==> src/rtl/mm_stream_pkg.sv <==
// Shared types and width helpers for the streaming matrix multiplier.
// Holds the FSM state enum and the index/result width derivations.
package mm_stream_pkg;

  typedef enum logic [2:0] {
    LOAD_A,
    LOAD_B,
    CHECK,
    COMPUTE,
    ERROR
  } state_t;

  function automatic int idx_w(input int md);
    return (md > 1) ? $clog2(md) : 1;
  endfunction

  function automatic int out_w(input int dw, input int md);
    return 2 * dw + idx_w(md);
  endfunction

endpackage

==> src/rtl/mm_dot_unit.sv <==
// Masked dot product: MAX_DIM multiplier lanes, product register, adder, sum register.
// Ports: clk, rst, i_en (shared stage enable), i_mask, i_a, i_b, o_sum. Macro: MM_UNSIGNED_EN.
module mm_dot_unit
  import mm_stream_pkg::*;
#(
  parameter int DATA_WIDTH = 8,
  parameter int MAX_DIM    = 4,
  parameter int OUT_WIDTH  = out_w(DATA_WIDTH, MAX_DIM)
) (
  input  logic                                 clk,
  input  logic                                 rst,
  input  logic                                 i_en,
  input  logic [MAX_DIM-1:0]                   i_mask,
  input  logic [MAX_DIM-1:0][DATA_WIDTH-1:0]   i_a,
  input  logic [MAX_DIM-1:0][DATA_WIDTH-1:0]   i_b,
  output logic [OUT_WIDTH-1:0]                 o_sum
);

  localparam int PW = 2 * DATA_WIDTH;
  localparam int XW = OUT_WIDTH - PW;

  logic [MAX_DIM-1:0][PW-1:0] w_prod;
  logic [MAX_DIM-1:0][PW-1:0] r_prod;
  logic [OUT_WIDTH-1:0]       w_sum;
  logic [OUT_WIDTH-1:0]       r_sum;

  always_comb begin
    for (int k = 0; k < MAX_DIM; k++) begin
      w_prod[k] = '0;
      if (i_mask[k]) begin
`ifdef MM_UNSIGNED_EN
        w_prod[k] = PW'(i_a[k]) * PW'(i_b[k]);
`else
        w_prod[k] = PW'($signed(i_a[k])) * PW'($signed(i_b[k]));
`endif
      end
    end
  end

  always_comb begin
    w_sum = '0;
    for (int k = 0; k < MAX_DIM; k++) begin
`ifdef MM_UNSIGNED_EN
      w_sum = w_sum + {{XW{1'b0}}, r_prod[k]};
`else
      w_sum = w_sum + {{XW{r_prod[k][PW-1]}}, r_prod[k]};
`endif
    end
  end

  always_ff @(posedge clk or posedge rst) begin
    if (rst) begin
      r_prod <= '0;
      r_sum  <= '0;
    end else if (i_en) begin
      r_prod <= w_prod;
      r_sum  <= w_sum;
    end
  end

  assign o_sum = r_sum;

endmodule

==> src/rtl/mm_stream.sv <==
// Streaming matrix multiplier C = A*B: loads A then B row-major, checks shapes, streams C.
// Ports: in_valid/in_data/col_end/row_end in, busy, out_* valid/ready stream. Macro: MM_UNSIGNED_EN.
module mm_stream
  import mm_stream_pkg::*;
#(
  parameter  int DATA_WIDTH = 8,
  parameter  int MAX_DIM    = 4,
  localparam int OUT_WIDTH  = out_w(DATA_WIDTH, MAX_DIM)
) (
  input  logic                  clk,
  input  logic                  rst,
  input  logic                  in_valid,
  input  logic [DATA_WIDTH-1:0] in_data,
  input  logic                  col_end,
  input  logic                  row_end,
  output logic                  busy,
  output logic                  out_valid,
  input  logic                  out_ready,
  output logic [OUT_WIDTH-1:0]  out_data,
  output logic                  is_legal,
  output logic                  change_row,
  output logic                  out_last
);

  localparam int IW = idx_w(MAX_DIM);
  localparam int CW = IW + 1;

  typedef logic [CW-1:0] cnt_t;
  localparam cnt_t MAXC = cnt_t'(MAX_DIM);
  localparam cnt_t ONE  = cnt_t'(1);

  state_t r_state;
  state_t w_next;

  cnt_t r_row;
  cnt_t r_col;
  cnt_t r_rows_a;
  cnt_t r_cols_a;
  cnt_t r_rows_b;
  cnt_t r_cols_b;
  logic r_err;

  logic [IW-1:0] r_i;
  logic [IW-1:0] r_j;
  logic          r_idone;

  logic r_v1;
  logic r_cr1;
  logic r_l1;
  logic r_v2;
  logic r_cr2;
  logic r_l2;

  logic [DATA_WIDTH-1:0] r_a [MAX_DIM][MAX_DIM];
  logic [DATA_WIDTH-1:0] r_b [MAX_DIM][MAX_DIM];

  logic w_load;
  logic w_acc;
  logic w_ce;
  logic w_inb;
  logic w_legal;
  logic w_err_st;
  logic w_en;
  logic w_issue;
  logic w_jlast;
  logic w_ilast;
  cnt_t w_width;
  cnt_t w_cols_cur;

  logic [MAX_DIM-1:0]                 w_mask;
  logic [MAX_DIM-1:0][DATA_WIDTH-1:0] w_avec;
  logic [MAX_DIM-1:0][DATA_WIDTH-1:0] w_bvec;
  logic [OUT_WIDTH-1:0]               w_sum;

  assign w_load     = (r_state == LOAD_A) || (r_state == LOAD_B);
  assign busy       = !w_load;
  assign w_acc      = in_valid && w_load;
  assign w_ce       = col_end || row_end;
  assign w_width    = r_col + ONE;
  assign w_cols_cur = (r_state == LOAD_B) ? r_cols_b : r_cols_a;
  // Out-of-range beats are flagged and never written to storage.
  assign w_inb      = (r_row < MAXC) && (r_col < MAXC);
  assign w_legal    = !r_err && (r_cols_a == r_rows_b);
  assign w_err_st   = (r_state == ERROR);

  assign out_valid  = r_v2 || w_err_st;
  assign w_en       = !out_valid || out_ready;
  assign w_jlast    = ({1'b0, r_j} + ONE) == r_cols_b;
  assign w_ilast    = ({1'b0, r_i} + ONE) == r_rows_a;
  assign w_issue    = (r_state == COMPUTE) && !r_idone && w_en;

  always_comb begin
    w_next = r_state;
    unique case (r_state)
      LOAD_A:  if (w_acc && row_end) w_next = LOAD_B;
      LOAD_B:  if (w_acc && row_end) w_next = CHECK;
      CHECK:   w_next = w_legal ? COMPUTE : ERROR;
      COMPUTE: if (r_v2 && r_l2 && out_ready) w_next = LOAD_A;
      ERROR:   if (out_ready) w_next = LOAD_A;
      default: w_next = LOAD_A;
    endcase
  end

  always_ff @(posedge clk or posedge rst) begin
    if (rst) begin
      r_state  <= LOAD_A;
      r_row    <= '0;
      r_col    <= '0;
      r_rows_a <= '0;
      r_cols_a <= '0;
      r_rows_b <= '0;
      r_cols_b <= '0;
      r_err    <= 1'b0;
      r_i      <= '0;
      r_j      <= '0;
      r_idone  <= 1'b0;
      r_v1     <= 1'b0;
      r_cr1    <= 1'b0;
      r_l1     <= 1'b0;
      r_v2     <= 1'b0;
      r_cr2    <= 1'b0;
      r_l2     <= 1'b0;
    end else begin
      r_state <= w_next;

      if (w_acc) begin
        if (!w_inb) r_err <= 1'b1;
        // The first row fixes the width; later rows must match it.
        if (w_ce) begin
          if (r_row == '0) begin
            if (r_state == LOAD_B) r_cols_b <= w_width;
            else                   r_cols_a <= w_width;
          end else if (w_width != w_cols_cur) begin
            r_err <= 1'b1;
          end
        end
        if (row_end) begin
          r_row <= '0;
          r_col <= '0;
          if (r_state == LOAD_B) r_rows_b <= r_row + ONE;
          else                   r_rows_a <= r_row + ONE;
        end else if (col_end) begin
          r_col <= '0;
          if (r_row < MAXC) r_row <= r_row + ONE;
        end else if (r_col < MAXC) begin
          r_col <= r_col + ONE;
        end
      end

      if (r_state == CHECK) begin
        r_err   <= 1'b0;
        r_i     <= '0;
        r_j     <= '0;
        r_idone <= 1'b0;
      end

      if (w_issue) begin
        if (w_jlast) begin
          r_j <= '0;
          if (w_ilast) r_idone <= 1'b1;
          else         r_i <= r_i + 1'b1;
        end else begin
          r_j <= r_j + 1'b1;
        end
      end

      // Flags travel with the data through the two dot-unit stages.
      if (w_en) begin
        r_v1  <= w_issue;
        r_cr1 <= w_jlast;
        r_l1  <= w_jlast && w_ilast;
        r_v2  <= r_v1;
        r_cr2 <= r_cr1;
        r_l2  <= r_l1;
      end
    end
  end

  always_ff @(posedge clk) begin
    if (w_acc && w_inb) begin
      if (r_state == LOAD_A) r_a[r_row[IW-1:0]][r_col[IW-1:0]] <= in_data;
      else                   r_b[r_row[IW-1:0]][r_col[IW-1:0]] <= in_data;
    end
  end

  // Lanes beyond A_cols are masked, so stale storage never contributes.
  always_comb begin
    for (int k = 0; k < MAX_DIM; k++) begin
      w_avec[k] = r_a[r_i][k];
      w_bvec[k] = r_b[k][r_j];
      w_mask[k] = cnt_t'(k) < r_cols_a;
    end
  end

  mm_dot_unit #(
    .DATA_WIDTH (DATA_WIDTH),
    .MAX_DIM    (MAX_DIM),
    .OUT_WIDTH  (OUT_WIDTH)
  ) u_dot (
    .clk    (clk),
    .rst    (rst),
    .i_en   (w_en),
    .i_mask (w_mask),
    .i_a    (w_avec),
    .i_b    (w_bvec),
    .o_sum  (w_sum)
  );

  assign out_data   = w_err_st ? '0 : w_sum;
  assign is_legal   = !w_err_st;
  assign change_row = r_v2 && r_cr2 && !w_err_st;
  assign out_last   = (r_v2 && r_l2) || w_err_st;

endmodule
==> config.mk <==
export PLATFORM = ihp-sg13g2
export DESIGN_NAME = mm_stream
export DESIGN_NICKNAME = d
export VERILOG_FILES = /design/src/rtl/mm_stream_pkg.sv /design/src/rtl/mm_dot_unit.sv /design/src/rtl/mm_stream.sv
export SDC_FILE = /design/constraint.sdc
export NUM_CORES = 1
export LEC_CHECK = 0
export BUFFER_PORTS_ARGS = -buffer_cell sg13g2_buf_1
export CAP_MARGIN = 20
export CORE_MARGIN = 22
export CORE_UTILIZATION = 60
export CTS_BUF_LIST = sg13g2_buf_4 sg13g2_buf_8 sg13g2_buf_16
export DETAILED_ROUTE_END_ITERATION = 10
export PLACE_DENSITY = 0.86
export SETUP_SLACK_MARGIN = 0.15
export SYNTH_ARGS = -nofsm -noshare
export SYNTH_HDL_FRONTEND = slang
export SYNTH_SLANG_ARGS = --single-unit
==> constraint.sdc <==
create_clock -name clk -period 4.2 [get_ports clk]
set_input_delay 1.05 -clock clk [delete_from_list [all_inputs] [get_ports clk]]
set_output_delay 1.05 -clock clk [all_outputs]
set_load 0.005 [all_outputs]
==> metrics.md, run 1 <==
| Metric | Value |
|---|---|
| Status | `finished, final reports clean` |
| DRT Wirelength | `109,000 µm` |
| Main synth FF type | `dfrbpq_1` |
| H-tree depth | `3` |
| Vias in the first global route | `26,100` |
| Initial Util | `0.603` |
| Reg2reg end | `u_dot.r_prod[30]$_DFFE_PP0P_` |
| Vias per inst | `6.54` |
| DRT Pass-1 Iters | `5` |
| Routability cong. | `0.502` |
| Clock latency on the worst-skew pair | `0.28 ns` |
| Startpoint types | `flip-flop` |
| Worst-path cell chain | `buf_8, buf_1, mux4_1, nand2_1, xnor2_1, xor2_1, xnor2_1, a21oi_1, o21ai_1, a21oi_1, nor4_1, a221oi_1, o21ai_1, o21ai_1, o21ai_1, o21ai_1, o21ai_1, nand2b_1, o21ai_1, nand2_1, xnor2_1, o21ai_1` |
| Horiz. Die Dim | `355 µm` |
| ANT nets after route | `0` |
| Worst slew margin | `0.726` |
| Critical Path RT | `4.34 ns` |
| Crit path capture type | `flip-flop` |
| Final min period | `between 3 and 4 ns` |
| Mapped Cells | `4,020` |
| Top Ports | `37` |
| Delay-heaviest family, CP | `compound AO/OA/AOI/OAI gates` |
| Synth cell types | `39` |
| Avg Inst Size Synth | `14.5 µm²` |
| GRT Residual Overflow | `0` |
| Critical path's most frequent cell | `o21ai_1` |
| First-pass GRT wire length | `170,000 µm` |
| Final Net Count | `4,179` |
| Final period utilization | `0.913` |
| Crit path buf inv count | `2` |
| Die area | `126,000 µm²` |
| CTS tree | `done` |
| Placement Setup Slack | `0.239 ns` |
| Crit Path Max Fanout | `8` |
| Max-Cap Viols | `0` |
| Slowest cell on the critical path | `mux4_1` |
| Max-fanout violation count | `0` |
| Synth Register Bits | `371` |
| CP Data Arrival Time | `approximately 4 ns` |
| Most common cell after layout, fill and taps aside | `nand2_1` |
| N_diodes | `0` |
| Post-synthesis sequential area ratio | `0.312` |
| Cts bufs inserted | `56` |
| Die Y | `355 µm` |
| Largest net degree at the start of global routing | `9` |
| Worst Hold Class | `flip-flop to flip-flop` |
| Yosys warnings | `1` |
| Gr usage total | `0.109` |
| N_taps | `0` |
| Worst hold start | `u_dot.o_sum[8]$_DFFE_PP0P_` |
| Reg2reg setup slack | `0.36 ns` |
| Residual DRC | `0` |
| Share of layout cells above drive strength 1 | `0.0235` |
| Final Skew | `between 0.01 and 0.015 ns` |
| Crit path kind | `flip-flop to flip-flop` |
| Hold endpoint | `u_dot.o_sum[8]$_DFFE_PP0P_` |
| Vias | `between 20,000 and 30,000` |
| Fmax | `0.261 GHz` |
| Final setup fails | `0` |
| Clk slew on worst S/H paths | `0.03 ns` |
| Post-Route Setup TNS | `0 ns` |
| Synthesis-to-finish area growth | `3.71%` |
| Slew @ Worst Pin | `~0.7 ns` |
| Final hold vios | `0` |
| Mapped Area | `58,200 µm²` |
| CORE AREA | `96,400 µm²` |
| Hold_buf cts | `0` |
| Clk sink count | `371` |
| Max Transition Viols Final | `0` |
| Row count | `approximately 80` |
| Initial antenna violation count | `0` |
| DRT iter0 DRCs | `1,667` |
| PortBufs | `36` |
| RSZ-0062 raised after global routing | `yes` |
| WL per Instance | `26.1 µm` |
| Clk root buf | `buf_16` |
| Hold path depth | `2` |
| Worst flop-to-flop path startpoint | `r_j[0]$_DFFE_PP0P_` |
| Largest stage delay on the critical path | `approximately 0.33 ns` |
| Most frequent cells in the layout | `nand2_1, xnor2_1, o21ai_1, dfrbpq_1, nor2_1` |
| R2R cell count | `22` |
| Deepest clock path buffer count | `3` |
| Hpwl dp | `82,500 µm` |
| Setup ws final | `0.364 ns` |
## worst register-to-register path, stage delays in order (launching register included)
cell and delay [ns]:
dfrbpq_2 0.30, buf_8 0.16, buf_1 0.17, mux4_1 0.33, nand2_1 0.07, xnor2_1 0.27, xor2_1 0.20, xnor2_1 0.16
a21oi_1 0.11, o21ai_1 0.16, a21oi_1 0.16, nor4_1 0.19, a221oi_1 0.11, o21ai_1 0.19, o21ai_1 0.14, o21ai_1 0.25
o21ai_1 0.12, o21ai_1 0.05, nand2b_1 0.13, o21ai_1 0.12, nand2_1 0.08, xnor2_1 0.12, o21ai_1 0.10
## state kept, by name, indices dropped and copies added, names as in the netlist, 2 cells and up
name          flops
r_a             128
r_b             128
r_col             3
r_cols_a          3
r_cols_b          3
r_i               2
r_j               2
r_row             3
r_rows_a          3
r_rows_b          3
r_state           3
u_dot.o_sum      18
u_dot.r_prod     64
## cell usage after synthesis (4+ instances only)
cell type / number / area share
nand2_1: 488 / 0.061
xnor2_1: 410 / 0.10
o21ai_1: 378 / 0.059
dfrbpq_1: 371 / 0.31
nor2_1: 309 / 0.039
buf_1: 305 / 0.038
mux2_1: 284 / 0.089
a21oi_1: 202 / 0.032
xor2_1: 122 / 0.030
and2_1: 117 / 0.018
inv_1: 114 / 0.011
buf_2: 97 / 0.015
a21o_1: 85 / 0.019
a22oi_1: 81 / 0.015
nor2b_1: 78 / 0.012
nand2b_1: 77 / 0.012
mux4_1: 64 / 0.042
nand3_1: 61 / 0.0095
nor3_1: 61 / 0.0095
or2_1: 57 / 0.0089
buf_4: 51 / 0.013
a221oi_1: 40 / 0.010
nand4_1: 33 / 0.0062
buf_8: 32 / 0.013
nand3b_1: 24 / 0.0052
and3_1: 16 / 0.0035
nor4_1: 15 / 0.0028
or3_1: 13 / 0.0028
and4_1: 10 / 0.0025
a21oi_2: 5 / 0.0012
buf_16: 4 / 0.0031
nand2_2: 4 / 0.00075
## per-stage QoR
stage,std cells,utilization,instance area (µm²),hold WS [ns]
6_report,4166,0.626,60300,0.280
5_1_grt,4166,0.626,60300,0.305
4_1_cts,4144,0.624,60100,0.284
3_5_place_dp,4085,0.597,57500,0.277
3_3_place_gp,4085,0.597,57500,0.271
2_1_floorplan,4275,-,60000,0.261
## cell families after synthesis
kind of cell | Yosys count | share of synthesized area
xor gates and xnor gates | 532 | 0.133
DFF | 371 | 0.312
buffers and inverters | 606 | 0.0931
AOI/OAI and AO/OA | 791 | 0.135
muxes | 348 | 0.131
and+or+nand+nor | 1371 | 0.196
other | 1 | 0.000125
## per-layer routing
metal   global-route usage  vias to the layer above  wire length (µm)
Metal1                   -                    13800                 -
Metal2               0.273                    12500             56400
Metal3               0.169                      947             46600
Metal4             0.00448                       14              5770
Metal5                   0                        -               170
## cell type report
cell class	instances	area [µm²]
Multi-Input combinational cell	3042	34600
Inverter	117	646
Sequential cell	371	18200
Fill cell	4678	36100
Clock buffer	57	2590
Tie cell	256	1860
Clock inverter	2	16.3
Timing Repair Buffer	321	2460
## repair_timing
action	4_1_cts	5_1_grt
endpoints found under the setup margin	0	16
resized for setup	0	8
setup buffers	0	22
## worst max path at each step
stage | from | end | slack, ns | cells after the start
6_report | r_j[0]$_DFFE_PP0P_ | u_dot.r_prod[30]$_DFFE_PP0P_ | 0.36 | 22
5_1_grt | r_i[0]$_DFF_PP0_ | u_dot.r_prod[46]$_DFFE_PP0P_ | 0.13 | 22
4_1_cts | r_i[0]$_DFF_PP0_ | u_dot.r_prod[30]$_DFFE_PP0P_ | 0.16 | 22
3_5_place_dp | r_i[0]$_DFF_PP0_ | u_dot.r_prod[30]$_DFFE_PP0P_ | 0.24 | 22
3_3_place_gp | r_i[0]$_DFF_PP0_ | u_dot.r_prod[46]$_DFFE_PP0P_ | 0.46 | 22
2_1_floorplan | rst | r_col[0]$_DFFE_PP0P_ | 0.97 | 1
Power of run 1 is left out: the tool's default activity adds up to more than one toggle a clock period on the data nets, which glitch-free logic cannot reach.
==> run 2, diff against run 1 <==
--- a/config.mk
+++ b/config.mk
@@ -7,7 +7,6 @@
 export LEC_CHECK = 0
 export BUFFER_PORTS_ARGS = -buffer_cell sg13g2_buf_1
 export CAP_MARGIN = 20
-export CORE_MARGIN = 22
 export CORE_UTILIZATION = 60
 export CTS_BUF_LIST = sg13g2_buf_4 sg13g2_buf_8 sg13g2_buf_16
 export DETAILED_ROUTE_END_ITERATION = 10
==> constraint.sdc (replaced) <==
create_clock -name clk -period 4.2 [get_ports clk]
set_input_delay 0.42 -clock clk [delete_from_list [all_inputs] [get_ports clk]]
set_output_delay 0.42 -clock clk [all_outputs]
set_load 0.005 [all_outputs]
==> metrics.md, run 2 (synthesis results as in run 1) <==
| Metric | Value |
|---|---|
| Gr usage total | `0.115` |
| Share of layout cells above drive strength 1 | `0.0259` |
| Fillers | `4,755` |
| Worst flop-to-flop path startpoint | `r_i[0]$_DFF_PP0_` |
| Initial Util | `0.603` |
| Final Skew | `slightly below 0.009 ns` |
| Row count | `82` |
| Vias in the first global route | `26,000` |
| DRT iter0 DRCs | `2,055` |
| Routability cong. | `~0.48` |
| PortBufs | `36` |
| Max-fanout violation count | `0` |
| Hpwl dp | `82,400 µm` |
| Worst slew margin | `0.738` |
| Final hold vios | `0` |
| Crit path kind | `flip-flop to flip-flop` |
| Clock latency on the worst-skew pair | `0.28 ns` |
| Most common cell after layout, fill and taps aside | `nand2_1` |
| Critical Path Source | `r_i[0]$_DFF_PP0_` |
| Hold_buf cts | `0` |
| Residual DRC | `0` |
| Horiz. Die Dim | `346 µm` |
| ANT nets after route | `0` |
| Final min period | `3.78 ns` |
| Deepest clock path buffer count | `3` |
| Worst hold start | `u_dot.o_sum[11]$_DFFE_PP0P_` |
| Top Ports | `37` |
| RSZ-0062 raised after global routing | `yes` |
| Multi-input gate area | `between 30,000 and 40,000 µm²` |
| Max-Cap Viols | `0` |
| Setup ws final | `~0.42 ns` |
| DRT Wirelength | `109,000 µm` |
| GRT Residual Overflow | `0` |
| Startpoint types | `flip-flop` |
| Cts bufs inserted | `56` |
| N_diodes | `0` |
| Reg area | `18,200 µm²` |
| CORE AREA | `96,400 µm²` |
| CTS tree | `done` |
| WL per Instance | `approximately 26 µm` |
| N_taps | `0` |
| Crit Path Max Fanout | `8` |
| Final cell count without fillers | `4,176` |
| Crit path capture type | `flip-flop` |
| Placement Setup Slack | `0.260 ns` |
| Initial antenna violation count | `0` |
| Max Transition Viols Final | `0` |
| Final period utilization | `0.901` |
| Die area | `approximately 120,000 µm²` |
| Final core occ | `0.627` |
| CP Data Arrival Time | `3.95 ns` |
| Largest net degree at the start of global routing | `9` |
| Status | `finished, final reports clean` |
| Clk slew on worst S/H paths | `0.03 ns` |
| Most frequent cells in the layout | `nand2_1, xnor2_1, o21ai_1, dfrbpq_1, nor2_1` |
| Clk root buf | `buf_16` |
| Worst Hold Class | `flip-flop to flip-flop` |
| Post-Route Setup TNS | `0 ns` |
| Clk sink count | `371` |
| Vias | `27,400` |
| DRT Pass-1 Iters | `5` |
| H-tree depth | `3` |
| Slew @ Worst Pin | `0.656 ns` |
| Final Net Count | `4,190` |
| Final setup fails | `0` |
| Synthesis-to-finish area growth | `3.97%` |
| Critical Path RT | `between 4 and 5 ns` |
| Reg2reg setup slack | `0.42 ns` |
| First-pass GRT wire length | `171,000 µm` |
| Die Y | `346 µm` |
| Vias per inst | `6.56` |
| Placed Instances | `slightly above 4,000` |
| Fmax | `between 0.2 and 0.3 GHz` |
run 2: cell count changes in the layout (fill, tap and decap cells not counted), sizes merged:
cell and change:
buf +12, inv -2
run 2: path summary, 6_finish.rpt:
path	cells after the start	end
worst min register to register	2	u_dot.o_sum[11]$_DFFE_PP0P_
max in group asynchronous	6	r_row[0]$_DFFE_PP0P_
worst max register to register	22	u_dot.r_prod[47]$_DFFE_PP0P_
worst min-delay path	2	u_dot.o_sum[11]$_DFFE_PP0P_
min in group asynchronous	2	u_dot.r_prod[57]$_DFFE_PP0P_
worst max-delay path	22	u_dot.r_prod[47]$_DFFE_PP0P_
run 2: routing by layer:
metal   GRT usage  routed length [µm]  part of all wire
Metal3      0.172               44900              0.41
Metal4    0.00732                7430             0.068
Metal2      0.291               56500              0.52
Metal5          0                 106           0.00097
run 2: what timing repair did:
| item | 4_1_cts | 5_1_grt |
|---|---|---|
| setup buffers | 0 | 45 |
| setup endpoints to repair | 0 | 15 |
| gates resized for setup | 0 | 21 |
run 2: area by class of cell:
cell class | count | area share
clock buffer | 58 | 0.0435
tie | 256 | 0.0307
inverter | 117 | 0.0107
sequential | 371 | 0.301
multi-input combinational | 3042 | 0.572
timing repair buffer | 332 | 0.0426
run 2: critical path, cell delays in order, from the launching register on:
cell	delay, ns
dfrbpq_2	0.25
buf_4	0.18
buf_2	0.16
mux4_1	0.27
buf_1	0.20
nand4_1	0.15
a21o_1	0.17
xor2_1	0.12
xnor2_1	0.15
xor2_1	0.16
xnor2_1	0.16
or3_1	0.16
nand4_1	0.16
a221oi_1	0.18
or2_1	0.15
a22oi_1	0.19
o21ai_1	0.14
a21oi_1	0.09
o21ai_1	0.17
a21o_1	0.12
o21ai_1	0.05
a221oi_1	0.18
a21o_1	0.10
run 2: through the flow:
step           cell area, µm²  hold WS (ns)
2_1_floorplan           60000         0.261
3_3_place_gp            57400         0.271
3_5_place_dp            57400         0.276
4_1_cts                 60000         0.283
5_1_grt                 60500         0.296
6_report                60500         0.278
Power of run 2 is left out for the same reason.
